## src/rtl/piso_shift_ctrl_if.sv

```systemverilog
// Handshake and serial-link bundle for piso_shift_ctrl.
// The master side is whoever supplies words and drives ser_in; the slave side is the serialiser itself.
interface piso_shift_ctrl_if #(
  parameter int WIDTH = 8
);
  localparam int IW = $clog2(WIDTH);

  logic             load_valid;
  logic             load_ready;
  logic [WIDTH-1:0] load_data;
  logic             ser_in;
  logic             ser_out;
  logic             ser_valid;
  logic             busy;
  logic [IW-1:0]    bit_idx;
  logic             done;
  logic [WIDTH-1:0] par_out;

  modport master (
    output load_valid, load_data, ser_in,
    input  load_ready, ser_out, ser_valid, busy, bit_idx, done, par_out
  );

  modport slave (
    input  load_valid, load_data, ser_in,
    output load_ready, ser_out, ser_valid, busy, bit_idx, done, par_out
  );
endinterface

```

## src/rtl/piso_shift_ctrl.sv

```systemverilog
// Full-duplex word serialiser: shifts a loaded word out one bit every DIV clocks
// while capturing ser_in on the same ticks, presenting the received word at completion.
module piso_shift_ctrl #(
  parameter int WIDTH      = 8,
  parameter int DIV        = 4,
  parameter bit MSB_FIRST  = 1'b1,
  parameter bit IDLE_LEVEL = 1'b0
) (
  input  logic               clk,
  input  logic               rst,
  piso_shift_ctrl_if.slave   bus
);
  localparam int IW   = $clog2(WIDTH);
  localparam int DIVW = (DIV > 1) ? $clog2(DIV) : 1;

  typedef enum logic {IDLE, SHIFT} state_t;

  state_t           state_reg;
  logic [WIDTH-1:0] shreg_reg;
  logic [IW-1:0]    bitcnt_reg;
  logic [DIVW-1:0]  divcnt_reg;
  logic [WIDTH-1:0] par_reg;
  logic             done_reg;

  logic             tick;
  logic             last_bit;
  logic             tx_bit;
  logic [WIDTH-1:0] shreg_next;

  assign tick     = (divcnt_reg == DIVW'(DIV - 1));
  assign last_bit = (bitcnt_reg == IW'(WIDTH - 1));

  // Received bits enter at the end opposite the transmit end, so the first
  // received bit finishes at the transmit-first position of the word.
  generate
    if (MSB_FIRST) begin : g_msb
      assign tx_bit     = shreg_reg[WIDTH-1];
      assign shreg_next = {shreg_reg[WIDTH-2:0], bus.ser_in};
    end else begin : g_lsb
      assign tx_bit     = shreg_reg[0];
      assign shreg_next = {bus.ser_in, shreg_reg[WIDTH-1:1]};
    end
  endgenerate

  always_ff @(posedge clk) begin
    if (rst) begin
      state_reg  <= IDLE;
      shreg_reg  <= '0;
      bitcnt_reg <= '0;
      divcnt_reg <= '0;
      par_reg    <= '0;
      done_reg   <= 1'b0;
    end else begin
      done_reg <= 1'b0;
      case (state_reg)
        IDLE: begin
          if (bus.load_valid) begin
            shreg_reg  <= bus.load_data;
            bitcnt_reg <= '0;
            divcnt_reg <= '0;
            state_reg  <= SHIFT;
          end
        end
        SHIFT: begin
          if (tick) begin
            divcnt_reg <= '0;
            shreg_reg  <= shreg_next;
            if (last_bit) begin
              par_reg    <= shreg_next;
              done_reg   <= 1'b1;
              bitcnt_reg <= '0;
              state_reg  <= IDLE;
            end else begin
              bitcnt_reg <= bitcnt_reg + 1'b1;
            end
          end else begin
            divcnt_reg <= divcnt_reg + 1'b1;
          end
        end
        default: state_reg <= IDLE;
      endcase
    end
  end

  // Status is forced inactive while rst is held so nothing looks live before the reset edge.
  assign bus.load_ready = !rst && (state_reg == IDLE);
  assign bus.busy       = !rst && (state_reg == SHIFT);
  assign bus.ser_valid  = bus.busy;
  assign bus.ser_out    = bus.busy ? tx_bit : IDLE_LEVEL;
  assign bus.bit_idx    = bitcnt_reg;
  assign bus.done       = done_reg;
  assign bus.par_out    = par_reg;
endmodule

```

## src/flat_wrapper.sv

```systemverilog
// flat-port wrapper written by rule: the top's interface ports become plain ports
module piso_shift_ctrl_flat 
#(
  parameter int WIDTH      = 8,
  parameter int DIV        = 4,
  parameter bit MSB_FIRST  = 1'b1,
  parameter bit IDLE_LEVEL = 1'b0
)
  (clk, rst, bus_load_valid, bus_load_data, bus_ser_in, bus_load_ready, bus_ser_out, bus_ser_valid, bus_busy, bus_bit_idx, bus_done, bus_par_out);
  piso_shift_ctrl_if #(.WIDTH(WIDTH)) bus_i ();
  input  logic clk;
  input  logic rst;
  input wire logic [$bits(bus_i.load_valid)-1:0] bus_load_valid;
  input wire logic [$bits(bus_i.load_data)-1:0] bus_load_data;
  input wire logic [$bits(bus_i.ser_in)-1:0] bus_ser_in;
  output wire logic [$bits(bus_i.load_ready)-1:0] bus_load_ready;
  output wire logic [$bits(bus_i.ser_out)-1:0] bus_ser_out;
  output wire logic [$bits(bus_i.ser_valid)-1:0] bus_ser_valid;
  output wire logic [$bits(bus_i.busy)-1:0] bus_busy;
  output wire logic [$bits(bus_i.bit_idx)-1:0] bus_bit_idx;
  output wire logic [$bits(bus_i.done)-1:0] bus_done;
  output wire logic [$bits(bus_i.par_out)-1:0] bus_par_out;
  assign bus_i.load_valid = bus_load_valid;
  assign bus_i.load_data = bus_load_data;
  assign bus_i.ser_in = bus_ser_in;
  assign bus_load_ready = bus_i.load_ready;
  assign bus_ser_out = bus_i.ser_out;
  assign bus_ser_valid = bus_i.ser_valid;
  assign bus_busy = bus_i.busy;
  assign bus_bit_idx = bus_i.bit_idx;
  assign bus_done = bus_i.done;
  assign bus_par_out = bus_i.par_out;
  piso_shift_ctrl #(.WIDTH(WIDTH), .DIV(DIV), .MSB_FIRST(MSB_FIRST), .IDLE_LEVEL(IDLE_LEVEL)) u_core (.clk(clk), .rst(rst), .bus(bus_i));
endmodule
```

## config.mk

```make
export PLATFORM = ihp-sg13g2
export DESIGN_NAME = piso_shift_ctrl_flat
export DESIGN_NICKNAME = d
export VERILOG_FILES = /design/src/rtl/piso_shift_ctrl_if.sv /design/src/rtl/piso_shift_ctrl.sv /design/src/flat_wrapper.sv
export SDC_FILE = /design/constraint.sdc
export NUM_CORES = 1
export LEC_CHECK = 0
export BUFFER_PORTS_ARGS = -buffer_cell sg13g2_buf_2
export CAP_MARGIN = 20
export CELL_PAD_IN_SITES_DETAIL_PLACEMENT = 2
export CELL_PAD_IN_SITES_GLOBAL_PLACEMENT = 2
export CORE_ASPECT_RATIO = 1.5
export CORE_MARGIN = 24
export CORE_UTILIZATION = 25
export DETAILED_ROUTE_END_ITERATION = 16
export MAX_ROUTING_LAYER = Metal4
export PLACE_DENSITY = 0.61
export SYNTH_ARGS = -nofsm -noshare
export SYNTH_HDL_FRONTEND = slang
export SYNTH_SLANG_ARGS = --single-unit
```

## constraint.sdc

```tcl
create_clock -name clk -period 2.85 [get_ports clk]
set_clock_uncertainty 0.1 [all_clocks]
set_input_delay 0.1425 -clock clk [delete_from_list [all_inputs] [get_ports clk]]
set_output_delay 0.1425 -clock clk [all_outputs]
set_load 0.01 [all_outputs]
```

* Word level (Yosys, flattened, before mapping)
Index checks and enable logic that the tools add are counted.
Operators by class: add/sub/neg operators 2, eq/ne operators 4, mux-type cells 16, bitwise logic cells 2, reductions and logical operators 6
Operator list (count):
- two-way mux 8 bit | 2
- case mux 8 bit (2 select lines) | 1
- two-way mux 3 bit | 3
- case mux 3 bit (2 select lines) | 1
- two-way mux 1 bit | 5
- two-way mux 2 bit | 2
- inequality test 2 bit (second input constant) | 2
- case mux 2 bit (2 select lines) | 1
- adder 3 x 1 -> 3 bit (second input constant) | 1
- == test 3 bit (second input constant) | 1
- AND reduction 3 bit | 1
- OR reduction 3 bit | 1
- adder 2 x 1 -> 2 bit (second input constant) | 1
- == test 2 bit (second input constant) | 1
- logical AND 1 bit | 2
- inverter 1 bit | 2
- case mux 1 bit (2 select lines) | 1
- AND reduction 2 bit | 1
- zero test 1 bit | 1
Word-level totals: register bits after elaboration 23, input bits 12, output and inout port bits 16, logic and storage cells 36

* Longest topological paths before layout
Gate-level depths: netlist of run 1.
depth in word-level cells 4, gate-level depth with buffers 5

* Worst setup path after synthesis of run 1
Ideal clock, no wire load.
path type reg-to-reg, start point reg u_core.state_reg, end point reg u_core.par_reg[2], in the netlist u_core.bus.par_out[2], data arrival time 827 ps, path slack 1801 ps, stages on the path, launching flop included 5, buffers on the path 1, path through dfrbpq_1 buf_8 nand4_1 nor2_2 mux2_1
Between the ends: cells in the longest elaborated chain, start to end 1
RTL lines:
- start, declared | RTL line piso_shift_ctrl.sv:18 | state_t state_reg;
- start signal, assigned | RTL line piso_shift_ctrl.sv:47 | state_reg <= IDLE;
- start signal, assigned | RTL line piso_shift_ctrl.sv:61 | state_reg <= SHIFT;
- start signal, assigned | RTL line piso_shift_ctrl.sv:72 | state_reg <= IDLE;
- AND reduction 3 bit (no line)
- end signal, assigned | RTL line piso_shift_ctrl.sv:69 | par_reg <= shreg_next;
- end, declared | RTL line piso_shift_ctrl.sv:22 | logic [WIDTH-1:0] par_reg;
No other way between the ends. A chain may end at the register's enable or synchronous reset.

* Worst setup path in the final report of run 1
start point in rst, end point out bus_ser_out
Between the ends: cells in the longest elaborated chain, start to end 3
RTL lines:
- start, declared | RTL line flat_wrapper.sv:12 | input logic rst;
- zero test 1 bit | RTL line piso_shift_ctrl.sv:87 | assign bus.busy = !rst && (state_reg == SHIFT);
- logical AND 1 bit | RTL line piso_shift_ctrl.sv:87
- two-way mux 1 bit | RTL line piso_shift_ctrl.sv:89 | assign bus.ser_out = bus.busy ? tx_bit : IDLE_LEVEL;
- end, declared | RTL line flat_wrapper.sv:17 | output wire logic [$bits(bus_i.ser_out)-1:0] bus_ser_out;
No other way between the ends.

==> out/results.tsv, run 1 <==
stage	metric	value	unit
outcome	status	complete, no violations	
sta	period_share	0.5616	
power_and_ir_drop	vdd_drop_max	0.001680	V
power_and_ir_drop	power_frac_comb	0.073	
place	portBuffers	27	
layout	drive_above_1_share	0.1854	
yosys	synthTopCellsByCount	dfrbpq_1 (23), nor2b_1 (16), mux2_1 (15), a21oi_1 (12), nand2_1 (10)	
sta	fmaxAchievable	0.6248	GHz
floorplanning	coreArea	8261	µm²
floorplanning	io_pins	28	
clock_network	numCtsBuffers	5	
power_and_ir_drop	power_density	241.2	nW/µm²
sta	layout_min_cycle_time	1.601	ns
power_and_ir_drop	seqPwrFrac	0.711	
sta	postLayoutSetupSlackWorst	1.249	ns
layout	antennaDiodeCount	0	
yosys	syn_inst	121	
route	drtPass1Iterations	4	
setup_path	worst_setup_path_start_kind	input port	
setup_path	arrival	1.36	ns
layout	fin_nets	191	
floorplanning	start_util	0.2590	
place	globalplace.congestion	0.5850	
route	finalWirelength	4717	µm
setup_path	end_kind	output pin	
power_and_ir_drop	p_clk_frac	0.217	
clock_network	clk_pin_slew_worst_paths	0.04	ns
place	dp.cells	171	
power_and_ir_drop	swShare	0.1576	
global_route	grt_pass1_wl	7552	µm
yosys	ys_ff_latch	23	
place	hpwl	3793	µm
power_and_ir_drop	power.internal	0.5339	mW
yosys	synth.most_common_cell	dfrbpq_1	
yosys	synth_area_leaders	dfrbpq_1 (53%), mux2_1 (13%), nor2b_1 (6.8%)	
floorplanning	die_h	161.3	µm
layout	ff_latch_area	1127	µm²
layout	multi_input_area	932.6	µm²
yosys	synth_area	2139	µm²
floorplanning	fp.dieW	123.5	µm
global_route	grt_pass1_vias	1077	
place	place_area	2535	µm²
global_route	grt_max_degree	9	
route	num_vias	936	
route	antenna_left	0	
yosys	yosys.area.top_type	dfrbpq_1	
clock_network	cts_setup_buffers	0	
clock_network	cts_tree	done	
place	dpl_worst_slack	1.526	ns
clock_network	root_buffer	buf_4	
sta	rsz0062_at_grt	false	
yosys	synth_top_area_share	0.5267	
sta	hold_viol	0	
clock_network	clkLatencyLatePin	0.19	ns
sta	fin_tns_setup	0	ns
yosys	yosysSeqAreaShare	0.5267	
sta	drv_fanout	0	
floorplanning	dieArea	19920	µm²
clock_network	cts_buffer_depth	2	
clock_network	cts.sinks	23	
global_route	overflow	0	
floorplanning	num_rows	29	
setup_path	cp.required	2.61	ns
route	wl_per_cell	26.50	µm
sta	setup_viol	0	
yosys	ys_types	20	
setup_path	worstSetupPathType	in2out	
global_route	grt_usage	0.04905	
job	maxCapViolCount	0	
setup_path	critical_path_peak_fanout	6	
sta	slew_viol_final	0	
layout	finalNonFillerCells	178	
worst_hold_path	hold_class	in2reg	
yosys	ys.flop_type	dfrbpq_1	
layout	area_delta_synth_final	22.90	%
clock_network	htreeDepth	2	
yosys	syn_avg_cell_area	17.68	µm²
route	dr.first_iter.drc_count	34	
sta	worstMarginPinSlew	0.2935	ns
route	routed_via_density	5.258	
layout	fillers	612	
sta	slew_headroom	0.8829	
power_and_ir_drop	power.leakage	351.3	nW
global_route	antenna_found_initial	0	
layout	finalInstanceArea	2629	µm²
floorplanning	tapCellCount	0	
yosys	yosys_warnings	1	
route	post-route-drc-count	0	
power_and_ir_drop	power.switching	0.09995	mW
[power groups by stage]
stage	registers, mW	clock network, mW	logic [mW]
floorplan	0.454	0	0.0326
global placement	0.456	0	0.0446
detailed placement	0.457	0	0.0455
CTS	0.450	0.146	0.0466
global route	0.451	0.158	0.0521
finish	0.451	0.137	0.0462
[cells in the final DEF, fill, tap and decap left out]
master,instances
and4_1,1
nor2_1,5
o21ai_1,6
nor3_1,2
inv_1,2
nand3_1,5
tiehi,23
nor2b_1,16
nor2_2,1
dfrbpq_1,23
nand3b_1,1
mux2_1,15
buf_2,27
a21oi_1,12
dlygate4sd3_1,1
and2_1,3
buf_1,8
nand2b_1,8
buf_4,5
nand2_1,10
nand4_1,3
or2_1,1
[cell families after synthesis]
logic type / synth area share
and+or+nand+nor: 0.2324
DFF: 0.5267
AOI/OAI and AO/OA: 0.07634
muxes: 0.1272
buffers and inverters: 0.03393
other: 0.003393
[per-layer routing]
metal / up-vias / wire length [µm] / GRT usage
Metal1: 521 / - / -
Metal2: 410 / 2806 / 0.09697
Metal3: 5 / 1886 / 0.04991
Metal4: 0 / 25 / 0
Metal5: - / 0 / -
[stage by stage]
stage                     hold slack, ns  total power, mW  utilization
after global placement            0.1882           0.5010       0.3068
after global routing             0.06583           0.6609       0.3183
after CTS                        0.06391           0.6426       0.3183
after detailed placement          0.1903           0.5021       0.3068
after floorplan                   0.1663           0.4869            -
final                            0.06662           0.6342       0.3183
[path summary, 6_finish.rpt]
path,startpoint,to,slack [ns],depth (start not counted)
worst max-delay path,rst,bus_ser_out,1.25,8
worst min-delay path,bus_ser_in,u_core.bus.par_out[0]$_SDFFE_PP0P_,0.07,3
worst max register to register,u_core.state_reg$_SDFF_PP0_,u_core.shreg_reg[6]$_SDFFE_PP0P_,1.54,6
worst min register to register,u_core.shreg_reg[7]$_SDFFE_PP0P_,u_core.shreg_reg[7]$_SDFFE_PP0P_,0.20,2
[critical path: stages]
cell	delay, ns
dlygate4sd3_1	0.36
buf_2	0.09
buf_1	0.11
buf_1	0.13
buf_1	0.13
nor2b_1	0.16
and2_1	0.13
buf_2	0.08
[repair_timing]
action	in CTS	in global routing
gates resized for setup	0	0
hold endpoints to repair	1	0
hold buffers	1	0
[cell type report]
cell class | instances | area share
clock buffer | 5 | 0.02761
timing repair buffer | 36 | 0.1215
inverter | 1 | 0.002070
multi-input combinational | 89 | 0.3547
sequential | 23 | 0.4286
tie | 23 | 0.06349
clock inverter | 1 | 0.002070
Power figures use the tool's default switching activity.
==> inputs of run 2 (changes only) <==
==> constraint.sdc (replaced) <==
create_clock -name clk -period 1.6 [get_ports clk]
set_clock_uncertainty 0.1 [all_clocks]
set_input_delay 0.08 -clock clk [delete_from_list [all_inputs] [get_ports clk]]
set_output_delay 0.08 -clock clk [all_outputs]
set_load 0.01 [all_outputs]
==> out/results.tsv, run 2 (synthesis gave the netlist of run 1 again) <==
stage	metric	value	unit
layout	multi_input_area	932.6	µm²
sta	layout_min_cycle_time	1.219	ns
power_and_ir_drop	power_density	430.1	nW/µm²
job	maxCapViolCount	0	
route	wl_per_cell	27.68	µm
worst_hold_path	hold_class	in2reg	
sta	fin_tns_setup	0	ns
floorplanning	tapCellCount	0	
setup_path	critical_path_peak_fanout	8	
layout	final_common_cell	buf_2	
sta	setup_viol	0	
power_and_ir_drop	power.leakage	351.3	nW
global_route	grt_pass1_vias	1101	
floorplanning	start_util	0.2590	
layout	fillers	598	
place	portBuffers	27	
place	globalplace.congestion	0.5852	
setup_path	worstSetupPathType	reg2reg	
sta	fmaxAchievable	0.8205	GHz
setup_path	arrival	1.20	ns
clock_network	root_buffer	buf_4	
clock_network	numCtsBuffers	5	
clock_network	cts_setup_buffers	0	
place	dp.cells	171	
layout	ff_latch_area	1127	µm²
setup_path	cp.required	1.58	ns
setup_path	worst_setup_path_start_kind	flip-flop	
clock_network	post_cts_resized	0	
layout	layout_common_cells	buf_2 (27), dfrbpq_1 (23), tiehi (23), nor2b_1 (16), mux2_1 (15)	
floorplanning	dieArea	19920	µm²
power_and_ir_drop	vdd_drop_max	0.002271	V
global_route	grt_max_degree	9	
clock_network	hold_buffers	2	
floorplanning	io_pins	28	
route	antenna_left	0	
route	num_vias	965	
clock_network	cts_buffer_depth	2	
global_route	antenna_found_initial	0	
route	drtPass1Iterations	4	
sta	worstMarginPinSlew	0.2709	ns
floorplanning	fp.dieW	123.5	µm
sta	slew_viol_final	0	
clock_network	cts_tree	done	
route	post-route-drc-count	0	
route	finalWirelength	4955	µm
outcome	status	complete, no violations	
clock_network	clkLatencyLatePin	0.19	ns
floorplanning	num_rows	29	
global_route	grt_pass1_wl	7804	µm
layout	antennaDiodeCount	0	
sta	hold_viol	0	
layout	fin_nets	192	
setup_path	end_kind	flip-flop	
global_route	overflow	0	
sta	period_share	0.7618	
clock_network	cts.sinks	23	
sta	slew_headroom	0.8920	
sta	drv_fanout	0	
floorplanning	coreArea	8261	µm²
layout	drive_above_1_share	0.1844	
layout	finalNonFillerCells	179	
floorplanning	die_h	161.3	µm
route	routed_via_density	5.391	
route	dr.first_iter.drc_count	39	
global_route	grt_usage	0.05060	
clock_network	htreeDepth	2	
clock_network	clk_pin_slew_worst_paths	0.05	ns
setup_path	rrSetupSlack	0.38	ns
layout	area_delta_synth_final	23.66	%
sta	rsz0062_at_grt	false	
place	hpwl	4044	µm
[run 2: report_power, final]
group	switching, mW	total (mW)	internal, mW
logic	0.0450	0.0856	0.0406
registers	0.00775	0.802	0.794
clock network	0.132	0.250	0.117
[run 2: path summary, 6_finish.rpt]
kind / cells past startpoint / start / endpoint
worst max-delay path: 3 / u_core.state_reg$_SDFF_PP0_ / u_core.bus.par_out[5]$_SDFFE_PP0P_
worst min-delay path: 4 / bus_load_valid / u_core.bus.bit_idx[1]$_SDFFE_PP0P_
worst max register to register: 3 / u_core.state_reg$_SDFF_PP0_ / u_core.bus.par_out[5]$_SDFFE_PP0P_
worst min register to register: 2 / u_core.bus.par_out[0]$_SDFFE_PP0P_ / u_core.bus.par_out[0]$_SDFFE_PP0P_
[run 2: worst max-delay path, cell delays in order, from the launching register on]
cell      delay (ns)
dfrbpq_1        0.25
nand4_1         0.24
nor2_2          0.29
mux2_1          0.22
[run 2: metrics by stage]
step | instance area (µm²) | total power, mW | hold slack, ns | util | setup slack (ns)
floorplan | 2299 | 0.8672 | 0.1038 | - | 0.5514
detailed placement | 2535 | 0.8953 | 0.1811 | 0.3068 | 0.3884
global route | 2645 | 1.182 | 0.04085 | 0.3202 | 0.2774
CTS | 2645 | 1.149 | 0.01481 | 0.3202 | 0.3589
global placement | 2535 | 0.8924 | 0.1802 | 0.3068 | 0.4303
finish | 2645 | 1.138 | 0.01678 | 0.3202 | 0.3812
[run 2: cell type report]
type,instances,share of cell area
clock inverters,1,0.002058
flip-flops and latches,23,0.4259
clock buffers,5,0.02743
multi-input cells,89,0.3525
tie cells,23,0.06310
inverters,1,0.002058
repair buffers,37,0.1269
[run 2: routing by layer]
metal,wire length [µm],global-route usage
Metal2,2971,0.1000
Metal3,1961,0.05150
Metal4,22,0
Metal5,0,-
